[src/rtl/lsd_adc_pkg.sv]
// rtl/lsd_adc_pkg.sv - shared types and constants for the LSD ADC conversion sequencer
package lsd_adc_pkg;

   localparam logic [2:0] ST_IDLE = 3'd0;
   localparam logic [2:0] ST_WR   = 3'd1;
   localparam logic [2:0] ST_WAIT = 3'd2;
   localparam logic [2:0] ST_RD   = 3'd3;
   localparam logic [2:0] ST_DONE = 3'd4;

   localparam logic MODE_WR_RD = 1'b1;

   typedef struct packed {
      logic       ofl;
      logic [7:0] data;
   } sample_t;

   function automatic int cnt_w(input int n);
      return (n < 2) ? 1 : $clog2(n);
   endfunction

endpackage

[src/rtl/lsd_adc_if.sv]
// rtl/lsd_adc_if.sv - sample stream between the ADC sequencer and its consumer
interface lsd_adc_if;

   logic [7:0] sample_data;
   logic       sample_ofl;
   logic       sample_valid;
   logic       sample_ready;

   modport master (
      output sample_data,
      output sample_ofl,
      output sample_valid,
      input  sample_ready
   );

   modport slave (
      input  sample_data,
      input  sample_ofl,
      input  sample_valid,
      output sample_ready
   );

endinterface

[src/rtl/lsd_sync2.sv]
// rtl/lsd_sync2.sv - two-flop synchronizer with configurable reset value
module lsd_sync2 #(
   parameter logic RST_VAL = 1'b1
) (
   input  logic clk,
   input  logic rst,
   input  logic i_async,
   output logic o_sync
);

   logic r_meta;
   logic r_sync;

   always_ff @(posedge clk) begin
      if (rst) begin
         r_meta <= RST_VAL;
         r_sync <= RST_VAL;
      end else begin
         r_meta <= i_async;
         r_sync <= r_meta;
      end
   end

   assign o_sync = r_sync;

endmodule

[src/rtl/lsd_adc_reader.sv]
// rtl/lsd_adc_reader.sv - periodic WR-RD conversion sequencer for the parallel LSD ADC
// Optional LSD_ADC_AVG_EN: publish the truncated mean of every 4 raw samples.
module lsd_adc_reader
   import lsd_adc_pkg::*;
#(
   parameter int SAMPLE_PERIOD = 12000,
   parameter int WR_LOW_CYC    = 8,
   parameter int RD_LOW_CYC    = 4,
   parameter int TIMEOUT_CYC   = 256
) (
   input  logic       clk,
   input  logic       rst,
   input  logic       lsd_adc_int,
   input  logic [7:0] lsd_adc_d,
   input  logic       lsd_adc_ofl,
   output logic       lsd_adc_cs,
   output logic       lsd_adc_rd,
   output logic       lsd_adc_wr_rdy,
   output logic       lsd_adc_mode,
   lsd_adc_if.master  smp,
   output logic       overrun,
   output logic       timeout
);

   localparam int PH_MAX   = (TIMEOUT_CYC > WR_LOW_CYC) ?
                             ((TIMEOUT_CYC > RD_LOW_CYC) ? TIMEOUT_CYC : RD_LOW_CYC) :
                             ((WR_LOW_CYC > RD_LOW_CYC) ? WR_LOW_CYC : RD_LOW_CYC);
   localparam int PHASE_W  = cnt_w(PH_MAX);
   localparam int PERIOD_W = cnt_w(SAMPLE_PERIOD);

   localparam logic [PHASE_W-1:0]  PH_WR_LAST  = PHASE_W'(WR_LOW_CYC - 1);
   localparam logic [PHASE_W-1:0]  PH_RD_LAST  = PHASE_W'(RD_LOW_CYC - 1);
   localparam logic [PHASE_W-1:0]  PH_TO_LAST  = PHASE_W'(TIMEOUT_CYC - 1);
   localparam logic [PERIOD_W-1:0] PERIOD_LAST = PERIOD_W'(SAMPLE_PERIOD - 1);

   logic [2:0]          r_state;
   logic [2:0]          w_state_nxt;
   logic [PHASE_W-1:0]  r_phase;
   logic [PERIOD_W-1:0] r_period;
   logic                r_cs;
   logic                r_rd;
   logic                r_wr;
   logic                r_overrun;
   logic                r_timeout;
   logic                r_valid;
   sample_t             r_cap;
   sample_t             r_out;
   logic                w_int_s;
   logic                w_tick;
   logic                w_timeout_hit;
   logic                w_pub;
   sample_t             w_pub_sample;

   lsd_sync2 #(.RST_VAL(1'b1)) u_int_sync (
      .clk     (clk),
      .rst     (rst),
      .i_async (lsd_adc_int),
      .o_sync  (w_int_s)
   );

   assign w_tick        = (r_period == PERIOD_LAST);
   assign w_timeout_hit = (r_state == ST_WAIT) && w_int_s && (r_phase == PH_TO_LAST);

   always_comb begin
      w_state_nxt = r_state;
      case (r_state)
         ST_IDLE: if (w_tick)                  w_state_nxt = ST_WR;
         ST_WR:   if (r_phase == PH_WR_LAST)   w_state_nxt = ST_WAIT;
         ST_WAIT: if (!w_int_s)                w_state_nxt = ST_RD;
                  else if (w_timeout_hit)      w_state_nxt = ST_IDLE;
         ST_RD:   if (r_phase == PH_RD_LAST)   w_state_nxt = ST_DONE;
         ST_DONE:                              w_state_nxt = ST_IDLE;
         default:                              w_state_nxt = ST_IDLE;
      endcase
   end

   // Strobes are registered from the next state so they track the FSM exactly.
   always_ff @(posedge clk) begin
      if (rst) begin
         r_state   <= ST_IDLE;
         r_phase   <= '0;
         r_period  <= '0;
         r_cs      <= 1'b1;
         r_rd      <= 1'b1;
         r_wr      <= 1'b1;
         r_timeout <= 1'b0;
         r_cap     <= '0;
      end else begin
         r_state   <= w_state_nxt;
         r_phase   <= (w_state_nxt != r_state || r_state == ST_IDLE) ? '0 : r_phase + 1'b1;
         r_period  <= w_tick ? '0 : r_period + 1'b1;
         r_cs      <= !(w_state_nxt == ST_WR || w_state_nxt == ST_RD);
         r_wr      <= (w_state_nxt != ST_WR);
         r_rd      <= (w_state_nxt != ST_RD);
         r_timeout <= w_timeout_hit;
         if (r_state == ST_RD && w_state_nxt == ST_DONE)
            r_cap <= '{ofl: lsd_adc_ofl, data: lsd_adc_d};
      end
   end

`ifdef LSD_ADC_AVG_EN
   logic [9:0] r_acc;
   logic [1:0] r_acc_cnt;
   logic       r_acc_ofl;
   logic [9:0] w_sum;

   assign w_sum        = r_acc + {2'b00, r_cap.data};
   assign w_pub        = (r_state == ST_DONE) && (r_acc_cnt == 2'd3);
   assign w_pub_sample = '{ofl: r_acc_ofl | r_cap.ofl, data: w_sum[9:2]};

   always_ff @(posedge clk) begin
      if (rst || w_timeout_hit || w_pub) begin
         r_acc     <= '0;
         r_acc_cnt <= '0;
         r_acc_ofl <= 1'b0;
      end else if (r_state == ST_DONE) begin
         r_acc     <= w_sum;
         r_acc_cnt <= r_acc_cnt + 2'd1;
         r_acc_ofl <= r_acc_ofl | r_cap.ofl;
      end
   end
`else
   assign w_pub        = (r_state == ST_DONE);
   assign w_pub_sample = r_cap;
`endif

   // A publish always wins over an accept; overrun only when the old sample was never taken.
   always_ff @(posedge clk) begin
      if (rst) begin
         r_out     <= '0;
         r_valid   <= 1'b0;
         r_overrun <= 1'b0;
      end else begin
         r_overrun <= 1'b0;
         if (w_pub) begin
            r_out     <= w_pub_sample;
            r_valid   <= 1'b1;
            r_overrun <= r_valid && !smp.sample_ready;
         end else if (r_valid && smp.sample_ready) begin
            r_valid <= 1'b0;
         end
      end
   end

   assign lsd_adc_cs       = r_cs;
   assign lsd_adc_rd       = r_rd;
   assign lsd_adc_wr_rdy   = r_wr;
   assign lsd_adc_mode     = MODE_WR_RD;
   assign smp.sample_data  = r_out.data;
   assign smp.sample_ofl   = r_out.ofl;
   assign smp.sample_valid = r_valid;
   assign overrun          = r_overrun;
   assign timeout          = r_timeout;

endmodule
[src/flat_wrapper.sv]
// flat-port wrapper written by rule: the top's interface ports become plain ports
module lsd_adc_reader_flat import lsd_adc_pkg::*;
#(
   parameter int SAMPLE_PERIOD = 12000,
   parameter int WR_LOW_CYC    = 8,
   parameter int RD_LOW_CYC    = 4,
   parameter int TIMEOUT_CYC   = 256
)
  (clk, rst, lsd_adc_int, lsd_adc_d, lsd_adc_ofl, lsd_adc_cs, lsd_adc_rd, lsd_adc_wr_rdy, lsd_adc_mode, overrun, timeout, smp_sample_data, smp_sample_ofl, smp_sample_valid, smp_sample_ready);
  lsd_adc_if smp_i ();
  input  logic clk;
  input  logic rst;
  input  logic lsd_adc_int;
  input  logic [7:0] lsd_adc_d;
  input  logic lsd_adc_ofl;
  output logic lsd_adc_cs;
  output logic lsd_adc_rd;
  output logic lsd_adc_wr_rdy;
  output logic lsd_adc_mode;
  output logic overrun;
  output logic timeout;
  output wire logic [$bits(smp_i.sample_data)-1:0] smp_sample_data;
  output wire logic [$bits(smp_i.sample_ofl)-1:0] smp_sample_ofl;
  output wire logic [$bits(smp_i.sample_valid)-1:0] smp_sample_valid;
  input wire logic [$bits(smp_i.sample_ready)-1:0] smp_sample_ready;
  assign smp_sample_data = smp_i.sample_data;
  assign smp_sample_ofl = smp_i.sample_ofl;
  assign smp_sample_valid = smp_i.sample_valid;
  assign smp_i.sample_ready = smp_sample_ready;
  lsd_adc_reader #(.SAMPLE_PERIOD(SAMPLE_PERIOD), .WR_LOW_CYC(WR_LOW_CYC), .RD_LOW_CYC(RD_LOW_CYC), .TIMEOUT_CYC(TIMEOUT_CYC)) u_core (.clk(clk), .rst(rst), .lsd_adc_int(lsd_adc_int), .lsd_adc_d(lsd_adc_d), .lsd_adc_ofl(lsd_adc_ofl), .lsd_adc_cs(lsd_adc_cs), .lsd_adc_rd(lsd_adc_rd), .lsd_adc_wr_rdy(lsd_adc_wr_rdy), .lsd_adc_mode(lsd_adc_mode), .smp(smp_i), .overrun(overrun), .timeout(timeout));
endmodule
[config.mk]
export PLATFORM = ihp-sg13g2
export DESIGN_NAME = lsd_adc_reader_flat
export DESIGN_NICKNAME = d
export VERILOG_FILES = /design/src/rtl/lsd_adc_pkg.sv /design/src/rtl/lsd_adc_if.sv /design/src/rtl/lsd_sync2.sv /design/src/rtl/lsd_adc_reader.sv /design/src/flat_wrapper.sv
export SDC_FILE = /design/constraint.sdc
export NUM_CORES = 1
export LEC_CHECK = 0
export BUFFER_PORTS_ARGS = -buffer_cell sg13g2_buf_1
export CAP_MARGIN = 10
export CORE_MARGIN = 22
export CORE_UTILIZATION = 25
export CTS_CLUSTER_SIZE = 5
export DETAILED_ROUTE_END_ITERATION = 7
export GPL_TIMING_DRIVEN = 0
export PLACE_DENSITY = 0.46
export SLEW_MARGIN = 10
export SYNTH_ARGS = -nofsm -noshare
export SYNTH_HDL_FRONTEND = slang
export SYNTH_SLANG_ARGS = --single-unit
[constraint.sdc]
create_clock -name clk -period 1.6 [get_ports clk]
set_clock_uncertainty 0.2 [all_clocks]
set_input_delay 0 -clock clk [delete_from_list [all_inputs] [get_ports clk]]
set_output_delay 0 -clock clk [all_outputs]
set_load 0.05 [all_outputs]
Word-level counts from Yosys, hierarchy flattened --
Index checks and enable logic that the tools add are counted.
Storage, ports and cells: register bits after elaboration 51, bits in latches 0, RAM bits 0, bits in read-only memories 0, bits of input ports 13, output and inout bits 16, logic and storage cells 54, memories 0
Cells by class: add/sub/neg operators 2, multipliers 0, divide/modulo/power cells 0, $lt $le $gt $ge 0, equality and inequality tests 14, shifts and indexed selects 0, muxes and demuxes 8, bitwise gates (word level) 1, reduce and logical (&&, ||, !) cells 14
Operators by type and width (count):
- two-way mux 3 bit | 5
- adder 14 x 1 -> 14 bit, second input constant | 1
- == test 14 bit, second input constant | 1
- one-hot mux 3 bit (4 select lines) | 1
- == test 3 x 2 -> 1 bit, second input constant | 3
- adder 8 x 1 -> 8 bit, second input constant | 1
- == test 8 x 2 -> 1 bit, second input constant | 1
- == test 8 x 3 -> 1 bit, second input constant | 1
- == test 8 bit, second input constant | 1
- == test 3 x 1 -> 1 bit, second input constant | 2
- == test 3 bit, second input constant | 2
- OR reduction 2 bit | 3
- logical AND 1 bit | 5
- zero test 3 bit | 1
- inequality test 3 x 1 -> 1 bit, second input constant | 1
- inequality test 3 x 2 -> 1 bit, second input constant | 1
- inequality test 3 bit | 1
- zero test 1 bit | 2
- logical OR 1 bit | 2
- two-way mux 1 bit | 2
- nonzero test 2 bit | 1
- inverter 1 bit | 1

Logic depth before layout (Yosys ltp) --
Gate-level depths: netlist (run 1).
depth in word-level cells 9, mapped depth 7, depth with buffers taken out 4

Modules after synthesis --
From an unflattened synthesis (run 1), not the netlist that was laid out.
Unflattened totals: cells, all modules 240, area, all modules 4311.0 um^2
By module, submodules not included:
- lsd_adc_reader | times used 1, cells an instance 235, area an instance 4187.6 um^2, sequential area each 2400.5 um^2
- lsd_sync2 | times used 1, cells an instance 5, area an instance 123.4 um^2, sequential area each 98.0 um^2

Worst setup path before layout (run 1) --
OpenSTA, ideal clock, no wires.
kind flip-flop to flip-flop, start reg u_core.r_phase[4], end reg u_core.r_cap[1] (netlist name), library setup time 125 ps, arrival 1000 ps, required time 1275 ps, setup slack 274 ps, stages on the path, launching flop included 6, period minus slack after synthesis 1326 ps, cell sequence dfrbpq_1 -> or4_1 -> nor4_2 -> buf_8 -> nand2_2 -> a21oi_2
Between the ends: longest elaborated chain between the ends 7, elaborated cells between the ends (all ways) 11
Ends and longest elaborated chain:
- start, declared | RTL line lsd_adc_reader.sv:38 | logic [PHASE_W-1:0] r_phase;
- start signal, assigned | RTL line lsd_adc_reader.sv:90 | r_phase <= (w_state_nxt != r_state || r_state == ST_IDLE) ? '0 : r_phase + 1'b1;
- == test 8 bit | RTL line lsd_adc_reader.sv:62 | assign w_timeout_hit = (r_state == ST_WAIT) && w_int_s && (r_phase == PH_TO_LAST);
- logical AND 1 bit | RTL line lsd_adc_reader.sv:62
- two-way mux 3 bit | RTL line lsd_adc_reader.sv:70 | else if (w_timeout_hit) w_state_nxt = ST_IDLE;
- two-way mux 3 bit | RTL line lsd_adc_reader.sv:69 | ST_WAIT: if (!w_int_s) w_state_nxt = ST_RD;
- one-hot mux 3 bit (4 select lines) * | RTL line lsd_adc_reader.sv:66 | case (r_state)
- == test 3 bit * | RTL line lsd_adc_reader.sv:96 | if (r_state == ST_RD && w_state_nxt == ST_DONE)
- logical AND 1 bit * | RTL line lsd_adc_reader.sv:96
- end signal, assigned | RTL line lsd_adc_reader.sv:97 | r_cap <= '{ofl: lsd_adc_ofl, data: lsd_adc_d};
- end, declared | RTL line lsd_adc_reader.sv:46 | sample_t r_cap;
Mark *: on every way between the ends. The rest lies on a longest branch, timed or not. A chain may end at the register's enable or synchronous reset.

Final worst setup path (run 1) --
start reg u_core.r_phase[4], end reg u_core.r_cap[6] (netlist name)
The elaborated chain is that of the path after synthesis.

==> results.tsv, run 1 <==
stage	metric	value	unit
outcome	run status	finished clean	
clock_tree	CTS tree	built	
worst_setup_path	cell mode on critical path	buf_4	
route	DR DRC count	0	
route	routed vias	1758	
worst_setup_path	worst r2r src	u_core.r_phase[4]$_SDFF_PP0_	
clock_tree	H-tree Lvls	3	
clock_tree	Clock Sink Count	51	
worst_setup_path	origin of the worst setup path	u_core.r_phase[4]$_SDFF_PP0_	
placement	PortBufs	26	
yosys	post-synthesis simple-gate area fraction	24.2	%
worst_setup_path	Arrival @ worst endpoint	1.41	ns
route	First-pass DRT Iterations	4	
pwr	net switching power	0.000329	W
timing	final period utilization	93.2	%
placement	detailed placement HPWL	5380	um
timing	pins over their fanout limit	0	
clock_tree	worst-skew pair later-pin latency	0.24	ns
min_path	Hold Path Class	reg -> reg	
route	Via density	4.92	
route	Metal4 wire length	76	um
worst_setup_path	Worst Setup Start Kind	flip-flop	
pwr	pwr dens	424	nW/um^2
yosys	area share of xor/xnor cells in the synthesized design	7.06	%
route	drt initial violations	54	
placement	Placement Cell Area	4940	um^2
clock_tree	clock buffer count from CTS	9	
route	wire length on Metal2	3880	um
yosys	Synth Instances	236	
route	post-DR wirelength/cell	20.5	um
worst_setup_path	critical path class	reg -> reg	
grt	largest net degree at the start of global routing	9	
pwr	Max rail drop VDD	3820	uV
floorplan	chip width	175	um
layout	layout cell share with drive strength beyond 1	10.4	%
worst_setup_path	Reg2Reg Depth	7	
yosys	sequential area share after synthesis	57.9	%
yosys	dominant synthesized flop cell	dfrbpq_1	
layout	area growth from synthesis to layout	24.9	%
layout	Nets	367	
yosys	Synth area leaders	dfrbpq_1 (58%), nor2_1 (4.7%), nand2_1 (4.5%), xor2_1 (3.7%), xnor2_1 (3.4%)	
layout	Non-Filler Cell Area, Final	5390	um^2
route	Detail Route Antenna Nets	0	
pwr	Int Power	0.00196	W
timing	Setup-failing EPs final	0	
pwr	switching share of power	14.4	%
route	Metal3 wire length	3370	um
run	Max-Cap Viols	0	
worst_setup_path	CP cell instances	or4_1 > nor4_2 > buf_4 > buf_8 > buf_4 > nand2_2 > a21oi_2	
route	DRT Wirelength	7330	um
pwr	sequential share of power	75.0	%
yosys	Avg Inst Size Synth	18.3	um^2
timing	minimum hold slack	0.0893	ns
yosys	most frequent cell after synthesis	dfrbpq_1	
worst_setup_path	crit path to	u_core.r_cap[6]$_SDFFE_PP0P_	
layout	diode count	0	
placement	GPL Wtd Cong	0.503	
grt	number of global-route vias before repair	1909	
yosys	post-synth top area cell	dfrbpq_1	
pwr	power share of the combinational group	3.0	%
worst_setup_path	Slowest cell on crit path	or4_1	
grt	initial antenna violation count	0	
floorplan	tap cells	0	
floorplan	Initial Utilization	25.6	%
timing	pins over their slew limit	0	
worst_setup_path	critical path fanouts, max	8	
grt	first-pass GRT wire length	11900	um
floorplan	die area	30800	um^2
floorplan	Core Area	16800	um^2
yosys	mux cell area share after synthesis	0	%
yosys	Yosys Warn Count	1	
floorplan	Top Ports	29	
clock_tree	CTS root buf	buf_4	
clock_tree	CTS Buffer Depth	2	
pwr	part of the power in the clock network	22.0	%
floorplan	Rows	34	
grt	GRT Util Overall	3.50	%
yosys	largest family of logic cells by synthesized area	simple AND/OR/NAND/NOR gates	
timing	Max-slew headroom	87.0	%
pwr	total power	0.00229	W
worst_setup_path	critical path's largest stage delay	0.28	ns
pwr	leak pwr	729	nW
grt	grt ovf	0	
worst_setup_path	Critical Path RT	1.51	ns
worst_setup_path	Reg2Reg Setup Slack	0.11	ns
timing	Period minus WS final	1.49	ns
yosys	number of synthesized register bits	51	
yosys	commonest cells in the netlist	dfrbpq_1 (51), nor2_1 (28), nand2_1 (27)	
worst_setup_path	worst reg2reg path endpoint	u_core.r_cap[6]$_SDFFE_PP0P_	
clock_tree	clock-pin slew on the worst setup and hold paths	0.05	ns
timing	RSZ-0062 raised after global routing	no	
yosys	Yosys cell types	30	
floorplan	Die Span Y	175	um
timing	endpoints failing hold	0	
timing	setup_tns	0	ns
yosys	Compound-Gate Fraction of Synth Area	7.65	%
yosys	synthesized cell area	4320	um^2
worst_setup_path	Setup crit end kind	flip-flop	
timing	Slew @ Worst Pin	0.327	ns
timing	max frequency	670	MHz
yosys	share of the synthesized area in the top cell type	57.9	%
[flip-flops by register name (all words and copies together) (netlist names), 3 cells and up]
signal	flops
u_core.r_cap	9
u_core.r_period	14
u_core.smp.sample_data	8
u_core.r_state	3
u_core.r_phase	8
[stage by stage]
| stage | utilization, % | setup slack (ns) | std cells |
|---|---|---|---|
| 2_1_floorplan | - | 0.274 | 287 |
| 3_5_place_dp | 29.3 | -0.262 | 322 |
| 3_3_place_gp | 29.0 | -0.0256 | 313 |
| 6_report | 32.0 | 0.108 | 357 |
| 5_1_grt | 32.0 | 0.00501 | 357 |
| 4_1_cts | 31.9 | 0.00443 | 356 |
[layout by cell type (no fill, tap or decap), drive strengths merged, types with 4 or more instances in the layout]
cell type / n
buf: 64
tiehi: 52
dfrbpq: 51
nand2: 36
nor2: 28
a21oi: 21
nand2b: 14
dlygate4sd3: 13
xor2: 11
inv: 10
xnor2: 10
nand3: 8
nor3: 8
nand4: 4
o21ai: 4
or2: 4
nor4: 4
[power by group through the flow]
| stage | clock network (W) | registers, W | logic [W] |
|---|---|---|---|
| floorplan | 0 | 0.00174 | 0.0000318 |
| global placement | 0 | 0.00174 | 0.0000447 |
| detailed placement | 0 | 0.00174 | 0.0000478 |
| CTS | 0.000535 | 0.00171 | 0.0000671 |
| global route | 0.000580 | 0.00171 | 0.0000770 |
| finish | 0.000503 | 0.00172 | 0.0000687 |
[critical path: cells and delay by family (launching register included)]
| kind | cells | cell delay [ns] |
|---|---|---|
| AND/OR/NAND/NOR | 3 | 0.55 |
| buffers and inverters | 3 | 0.34 |
| flip-flops | 1 | 0.22 |
| AO/OA/AOI/OAI | 1 | 0.05 |
[layout make-up]
class,count,area [um^2]
buffer,12,107
clock buffer,9,131
clock inverter,5,27.2
fill,1131,11400
inverter,5,27.2
multi-input combinational,167,1680
sequential,51,2500
tie,52,377
timing repair buffer,56,544
[what timing repair did]
| action | 4_1_cts | 5_1_grt |
|---|---|---|
| endpoints found under the hold margin | 12 | 0 |
| resized for setup | 5 | 3 |
| hold buffers | 13 | 0 |
| setup buffers | 7 | 1 |
| pin swaps | 2 | 2 |
| endpoints found under the setup margin | 8 | 24 |
[cells by family after synthesis]
family | Yosys count
buffers and inverters | 17
AO/OA/AOI/OAI | 29
XOR/XNOR | 21
flip-flops | 51
AND/OR/NAND/NOR | 117
other | 1
[worst min path at each step]
stage	start	cells after the start	to
floorplan	lsd_adc_d[0]	2	u_core.r_cap[0]$_SDFFE_PP0P_
global placement	lsd_adc_ofl	3	u_core.r_cap[8]$_SDFFE_PP0P_
detailed placement	lsd_adc_int	2	u_core.u_int_sync.r_meta$_SDFF_PP1_
CTS	lsd_adc_d[5]	4	u_core.r_cap[5]$_SDFFE_PP0P_
global route	lsd_adc_d[2]	4	u_core.r_cap[2]$_SDFFE_PP0P_
finish	u_core.u_int_sync.r_meta$_SDFF_PP1_	1	u_core.u_int_sync.o_sync$_SDFF_PP1_
[metal layers]
metal   part of all wire (%)  vias to the layer above  GRT usage, %
Metal5                     0                        -             0
Metal4                   1.0                        0        0.0443
Metal3                    46                       15          5.73
Metal2                    53                      731          8.57
Metal1                     -                     1012             -
(Power assumes the default switching activity.)
==> run 2: changes to the inputs <==
--- a/config.mk
+++ b/config.mk
@@ -5,14 +5,14 @@
 export SDC_FILE = /design/constraint.sdc
 export NUM_CORES = 1
 export LEC_CHECK = 0
-export BUFFER_PORTS_ARGS = -buffer_cell sg13g2_buf_1
 export CAP_MARGIN = 10
 export CORE_MARGIN = 22
 export CORE_UTILIZATION = 25
 export CTS_CLUSTER_SIZE = 5
 export DETAILED_ROUTE_END_ITERATION = 7
+export DONT_BUFFER_PORTS = 1
 export GPL_TIMING_DRIVEN = 0
-export PLACE_DENSITY = 0.46
+export PLACE_DENSITY = 0.44
 export SLEW_MARGIN = 10
 export SYNTH_ARGS = -nofsm -noshare
 export SYNTH_HDL_FRONTEND = slang
==> results.tsv, run 2 (synthesized netlist as in run 1, its figures left out) <==
stage	metric	value	unit
grt	number of global-route vias before repair	1862	
timing	minimum hold slack	0.0413	ns
outcome	run status	finished clean	
floorplan	die area	30800	um^2
route	Via density	5.07	
route	routed vias	1710	
timing	pins over their fanout limit	0	
clock_tree	H-tree Lvls	3	
layout	area growth from synthesis to layout	21.8	%
layout	Cell Count, Final, Fillers Out	337	
floorplan	tap cells	0	
min_path	Hold Path Class	in -> reg	
grt	initial antenna violation count	0	
clock_tree	CTS root buf	buf_4	
worst_setup_path	critical path fanouts, max	8	
timing	final period utilization	95.0	%
grt	largest net degree at the start of global routing	9	
layout	most frequent cells in the layout	tiehi (52), dfrbpq_1 (47), buf_1 (30)	
layout	commonest non-fill, non-tap cell in the layout	tiehi	
timing	Max-slew headroom	87.2	%
pwr	leak pwr	737	nW
clock_tree	CTS Buffer Depth	2	
worst_setup_path	Reg2Reg Depth	13	
layout	Largest Register	u_core.r_period	
pwr	pwr dens	435	nW/um^2
worst_setup_path	Reg2Reg Setup Slack	0.08	ns
worst_setup_path	worst r2r src	u_core.r_state[0]$_SDFF_PP0_	
placement	GPL Wtd Cong	0.507	
clock_tree	worst-skew pair later-pin latency	0.24	ns
run	Max-Cap Viols	0	
min_path	hold_sp	lsd_adc_d[5]	
clock_tree	clock-pin slew on the worst setup and hold paths	0.05	ns
pwr	Max rail drop VDD	2420	uV
pwr	total power	0.00229	W
worst_setup_path	Arrival @ worst endpoint	1.44	ns
floorplan	Core Area	16800	um^2
worst_setup_path	critical path class	reg -> reg	
route	DRT Wirelength	7180	um
placement	Post-Place Cells	296	
floorplan	chip width	175	um
timing	Slew @ Worst Pin	0.320	ns
floorplan	Die Span Y	175	um
placement	detailed placement HPWL	5270	um
layout	Nets	347	
timing	endpoints failing hold	0	
route	First-pass DRT Iterations	4	
route	Metal3 wire length	3430	um
route	drt initial violations	42	
floorplan	Top Ports	29	
route	Metal4 wire length	42	um
clock_tree	CTS tree	built	
min_path	worst hold stages	3	
worst_setup_path	Worst Setup Start Kind	flip-flop	
layout	Regs by FF count	u_core.r_period: 14 flops, u_core.r_cap: 9 flops	
layout	diode count	0	
timing	Setup-failing EPs final	0	
worst_setup_path	Critical Path RT	1.52	ns
layout	layout cell share with drive strength beyond 1	11.9	%
placement	Post-Place Setup Slack	-0.275	ns
floorplan	Rows	34	
clock_tree	Clock Sink Count	51	
grt	first-pass GRT wire length	11900	um
timing	Period minus WS final	1.52	ns
route	wire length on Metal2	3710	um
route	DR DRC count	0	
grt	grt ovf	0	
min_path	Hold Crit Endpoint	u_core.r_cap[5]$_SDFFE_PP0P_	
timing	pins over their slew limit	0	
grt	GRT Util Overall	3.46	%
worst_setup_path	Setup crit end kind	flip-flop	
layout	Largest register FFs	14	
worst_setup_path	worst reg2reg path endpoint	u_core.r_phase[6]$_SDFF_PP0_	
placement	PortBufs	0	
timing	slack of the critical path	0.0802	ns
clock_tree	clock buffer count from CTS	9	
floorplan	Initial Utilization	25.6	%
route	Detail Route Antenna Nets	0	
route	post-DR wirelength/cell	21.3	um
timing	max frequency	658	MHz
==> run 2: cell types whose count changed in the layout (fill, tap and decap cells not counted), sizes merged <==
cell	before	now
dlygate4sd3	13	12
buf	64	45
==> run 2: timing repair <==
item                                    in CTS  in global routing
pin swaps                                    1                  3
hold buffers                                12                  0
gates resized for setup                      5                  8
setup buffers                               11                  5
hold endpoints to repair                    12                  0
endpoints found under the setup margin       8                 18
==> run 2: worst max-delay path, stage by stage (launching register included) <==
cell and delay (ns):
dfrbpq_1 0.18, buf_2 0.07, buf_4 0.11, nand3b_1 0.12, buf_1 0.10, buf_1 0.06
buf_1 0.06, buf_1 0.06, buf_1 0.06, buf_1 0.06, and2_1 0.06, o21ai_1 0.09
buf_4 0.14, nor2_1 0.04
==> run 2: how the worst max path moves through the flow <==
stage / depth (start not counted) / to / slack [ns] / startpoint
floorplan: 5 / u_core.r_cap[1]$_SDFFE_PP0P_ / 0.27 / u_core.r_phase[4]$_SDFF_PP0_
global route: 13 / u_core.r_phase[6]$_SDFF_PP0_ / -0.002 / u_core.r_state[0]$_SDFF_PP0_
finish: 13 / u_core.r_phase[6]$_SDFF_PP0_ / 0.08 / u_core.r_state[0]$_SDFF_PP0_
global placement: 5 / u_core.r_cap[1]$_SDFFE_PP0P_ / -0.08 / u_core.r_phase[4]$_SDFF_PP0_
detailed placement: 9 / u_core.r_cap[2]$_SDFFE_PP0P_ / -0.28 / u_core.r_state[0]$_SDFF_PP0_
CTS: 11 / u_core.r_cap[3]$_SDFFE_PP0P_ / 0.007 / u_core.r_state[0]$_SDFF_PP0_
==> run 2: power breakdown <==
group | internal (W) | switching, W
Sequential | 0.00171 | 0.00000545
Clock | 0.000217 | 0.000292
Combinational | 0.0000251 | 0.0000352
==> run 2: metal layers <==
metal	track usage, %	up-vias	share of wire (%)
Metal4	0	0	0.59
Metal1	-	972	-
Metal2	8.14	730	52
Metal5	0	-	0
Metal3	5.93	8	48
==> run 2: stage by stage <==
step	setup TNS [ns]	util (%)	instance area (um^2)
final	0	31.2	5260
after detailed placement	-2.13	28.2	4750
after global routing	-0.00214	31.2	5260
after global placement	-0.665	27.8	4690
after CTS	0	30.9	5200
after floorplan	0	-	4690
==> run 2: area by class of cell <==
type / instances / area (um^2)
clock inverter: 5 / 27.2
tie: 52 / 377
inverter: 5 / 27.2
sequential: 51 / 2510
buffer: 11 / 105
fill: 1136 / 11600
clock buffer: 9 / 131
multi-input combinational: 167 / 1690
timing repair buffer: 37 / 399
==> run 3: changes to the inputs <==
--- a/config.mk
+++ b/config.mk
@@ -7,13 +7,14 @@
 export LEC_CHECK = 0
 export CAP_MARGIN = 10
 export CORE_MARGIN = 22
-export CORE_UTILIZATION = 25
+export CORE_UTILIZATION = 61
 export CTS_CLUSTER_SIZE = 5
 export DETAILED_ROUTE_END_ITERATION = 7
 export DONT_BUFFER_PORTS = 1
 export GPL_TIMING_DRIVEN = 0
-export PLACE_DENSITY = 0.44
+export PLACE_DENSITY = 0.86
 export SLEW_MARGIN = 10
 export SYNTH_ARGS = -nofsm -noshare
 export SYNTH_HDL_FRONTEND = slang
+export SYNTH_HIERARCHICAL = 1
 export SYNTH_SLANG_ARGS = --single-unit
==> results.tsv, run 3 <==
stage	metric	value	unit
worst_setup_path	Setup crit end kind	flip-flop	
layout	layout cell share with drive strength beyond 1	6.10	%
layout	Regs by FF count	u_core/r_period: 14 flops, u_core/r_cap: 9 flops	
grt	GRT Util Overall	6.37	%
floorplan	Rows	22	
pwr	net switching power	0.000310	W
pwr	switching share of power	13.7	%
clock_tree	CTS tree	built	
placement	Placement Cell Area	4730	um^2
timing	pins over their fanout limit	0	
layout	Largest register FFs	14	
yosys	Yosys cell types	26	
timing	Max-slew headroom	89.3	%
pwr	sequential share of power	75.8	%
yosys	commonest cells in the netlist	dfrbpq_1 (51), nand2_1 (42), a21oi_1 (24)	
route	First-pass DRT Iterations	4	
clock_tree	CTS Buffer Depth	2	
placement	detailed placement HPWL	5240	um
worst_setup_path	critical path class	reg -> reg	
timing	final period utilization	94.0	%
route	drt initial violations	162	
grt	grt ovf	0	
clock_tree	Clock Sink Count	51	
layout	area growth from synthesis to layout	19.3	%
clock_tree	clock-pin slew on the worst setup and hold paths	0.05	ns
timing	Setup-failing EPs final	0	
clock_tree	CTS root buf	buf_4	
worst_setup_path	delay-heaviest family, CP	simple AND/OR/NAND/NOR gates	
timing	RSZ-0062 raised after global routing	no	
layout	most frequent cells in the layout	tiehi (52), dfrbpq_1 (51), nand2_1 (40)	
layout	diode count	0	
yosys	post-synth top area cell	dfrbpq_1	
clock_tree	worst-skew pair later-pin latency	0.23	ns
yosys	Synth Instances	240	
grt	first-pass GRT wire length	11500	um
worst_setup_path	Reg2Reg Depth	6	
yosys	Yosys Warn Count	5	
route	routed vias	1868	
yosys	most frequent cell after synthesis	dfrbpq_1	
grt	largest net degree at the start of global routing	9	
worst_setup_path	Arrival @ worst endpoint	1.42	ns
min_path	worst hold stages	2	
placement	Post-Place Cells	298	
pwr	total power	0.00226	W
worst_setup_path	Worst Setup Start Kind	flip-flop	
pwr	Int Power	0.00195	W
route	Via density	5.70	
yosys	synthesized cell area	4310	um^2
layout	fillcell total	290	
layout	Util after Layout	74.0	%
floorplan	die area	16400	um^2
layout	Non-Filler Cell Area, Final	5140	um^2
yosys	Synth area leaders	dfrbpq_1 (58%), nand2_1 (7.1%), a21oi_1 (5.1%), and3_1 (3.5%), xor2_1 (3.0%)	
worst_setup_path	Reg2Reg Setup Slack	0.1	ns
worst_setup_path	cell mode on critical path	buf_2	
worst_setup_path	buffers and inverters on the worst path	2	
pwr	part of the power in the clock network	21.6	%
worst_setup_path	critical path's largest stage delay	0.24	ns
worst_setup_path	Crit path depth	6	
floorplan	Initial Utilization	62.1	%
worst_setup_path	Slowest cell on crit path	or4_1	
min_path	Hold Path Class	in -> reg	
placement	PortBufs	0	
layout	Nets	338	
worst_setup_path	critical path fanouts, max	8	
timing	max frequency	665	MHz
clock_tree	H-tree Lvls	3	
route	post-DR wirelength/cell	22.4	um
timing	Period minus WS final	1.50	ns
pwr	pwr dens	440	nW/um^2
route	DR DRC count	0	
placement	GPL Wtd Cong	0.486	
yosys	share of the synthesized area in the top cell type	58.0	%
layout	Cell Count, Final, Fillers Out	328	
worst_setup_path	Critical Path RT	1.51	ns
floorplan	Core Area	6950	um^2
floorplan	tap cells	0	
timing	setup_tns	0	ns
yosys	sequential area share after synthesis	58.0	%
pwr	leak pwr	141	nW
clock_tree	clock buffer count from CTS	9	
grt	initial antenna violation count	0	
run	Max-Cap Viols	0	
pwr	Max rail drop VDD	2110	uV
layout	commonest non-fill, non-tap cell in the layout	tiehi	
yosys	Avg Inst Size Synth	18.0	um^2
layout	Largest Register	u_core/r_period	
yosys	number of synthesized register bits	51	
timing	pins over their slew limit	0	
timing	Slew @ Worst Pin	0.269	ns
floorplan	Top Ports	29	
yosys	dominant synthesized flop cell	dfrbpq_1	
pwr	power share of the combinational group	2.6	%
route	Detail Route Antenna Nets	0	
route	DRT Wirelength	7350	um
timing	endpoints failing hold	0	
worst_setup_path	CP cell instances	or4_1 > nor4_2 > and4_1 > buf_2 > buf_2 > a21o_1	
grt	number of global-route vias before repair	1816	
floorplan	chip width	128	um
floorplan	Die Span Y	128	um
outcome	run status	finished clean	
==> run 3: cell count changes in the layout (fill, tap and decap cells not counted), sizes merged, moves of 8 or more <==
cell | before | now
a21o | 2 | 10
nor2 | 28 | 13
nand2b | 14 | 2
and3 | 2 | 12
buf | 45 | 31
==> run 3: final timing paths <==
| path | startpoint | endpoint |
|---|---|---|
| max | u_core/r_phase[4]$_SDFF_PP0_ | u_core/r_cap[0]$_SDFFE_PP0P_ |
| min | lsd_adc_int | u_core/u_int_sync/r_meta$_SDFF_PP1_ |
| max reg2reg | u_core/r_phase[4]$_SDFF_PP0_ | u_core/r_cap[0]$_SDFFE_PP0P_ |
| min reg2reg | u_core/u_int_sync/r_meta$_SDFF_PP1_ | u_core/u_int_sync/o_sync$_SDFF_PP1_ |
==> run 3: cell families after synthesis <==
| family | share of synthesized area, % |
|---|---|
| AOI/OAI and AO/OA | 9.81 |
| DFF | 58.0 |
| other | 0.337 |
| xor gates and xnor gates | 5.72 |
| buffers and inverters | 2.95 |
| and+or+nand+nor | 23.2 |
==> run 3: per-layer routing <==
| layer | part of all wire, % | vias to the layer above | global-route usage [%] | routed length, um |
|---|---|---|---|---|
| Metal1 | - | 976 | - | - |
| Metal2 | 57 | 828 | 18.5 | 4220 |
| Metal3 | 36 | 61 | 8.01 | 2680 |
| Metal5 | 0.15 | - | 0 | 11 |
| Metal4 | 5.9 | 3 | 0.442 | 437 |
==> run 3: power by group through the flow <==
stage	Combinational [W]	Sequential, W	Clock (W)
final	0.0000588	0.00172	0.000488
after CTS	0.0000551	0.00172	0.000499
after global placement	0.0000324	0.00174	0
after floorplan	0.0000289	0.00174	0
after global routing	0.0000656	0.00171	0.000543
after detailed placement	0.0000347	0.00174	0
==> run 3: area by class of cell <==
type,count,area [um^2],area share (%)
clock inverters,5,27.2,0.529
clock buffers,9,131,2.54
repair buffers,24,299,5.82
tie cells,52,377,7.34
multi-input cells,168,1680,32.6
plain buffers,11,83.5,1.62
inverters,8,47.2,0.917
flip-flops and latches,51,2500,48.6
==> run 3: per-stage QoR <==
| stage | setup WS (ns) | hold WS (ns) |
|---|---|---|
| finish | 0.0959 | 0.0440 |
| global placement | 0.0886 | -0.143 |
| global route | 0.00753 | 0.0372 |
| detailed placement | -0.0856 | -0.132 |
| floorplan | 0.276 | -0.147 |
| CTS | 0.0225 | 0.0333 |
==> run 3: repair_timing <==
item / CTS / global route
gates resized for setup: 1 / 7
pin swaps: 2 / 1
hold buffers: 13 / 0
endpoints found under the setup margin: 15 / 23
cloned: 0 / 0
endpoints found under the hold margin: 37 / 0
setup buffers: 3 / 0
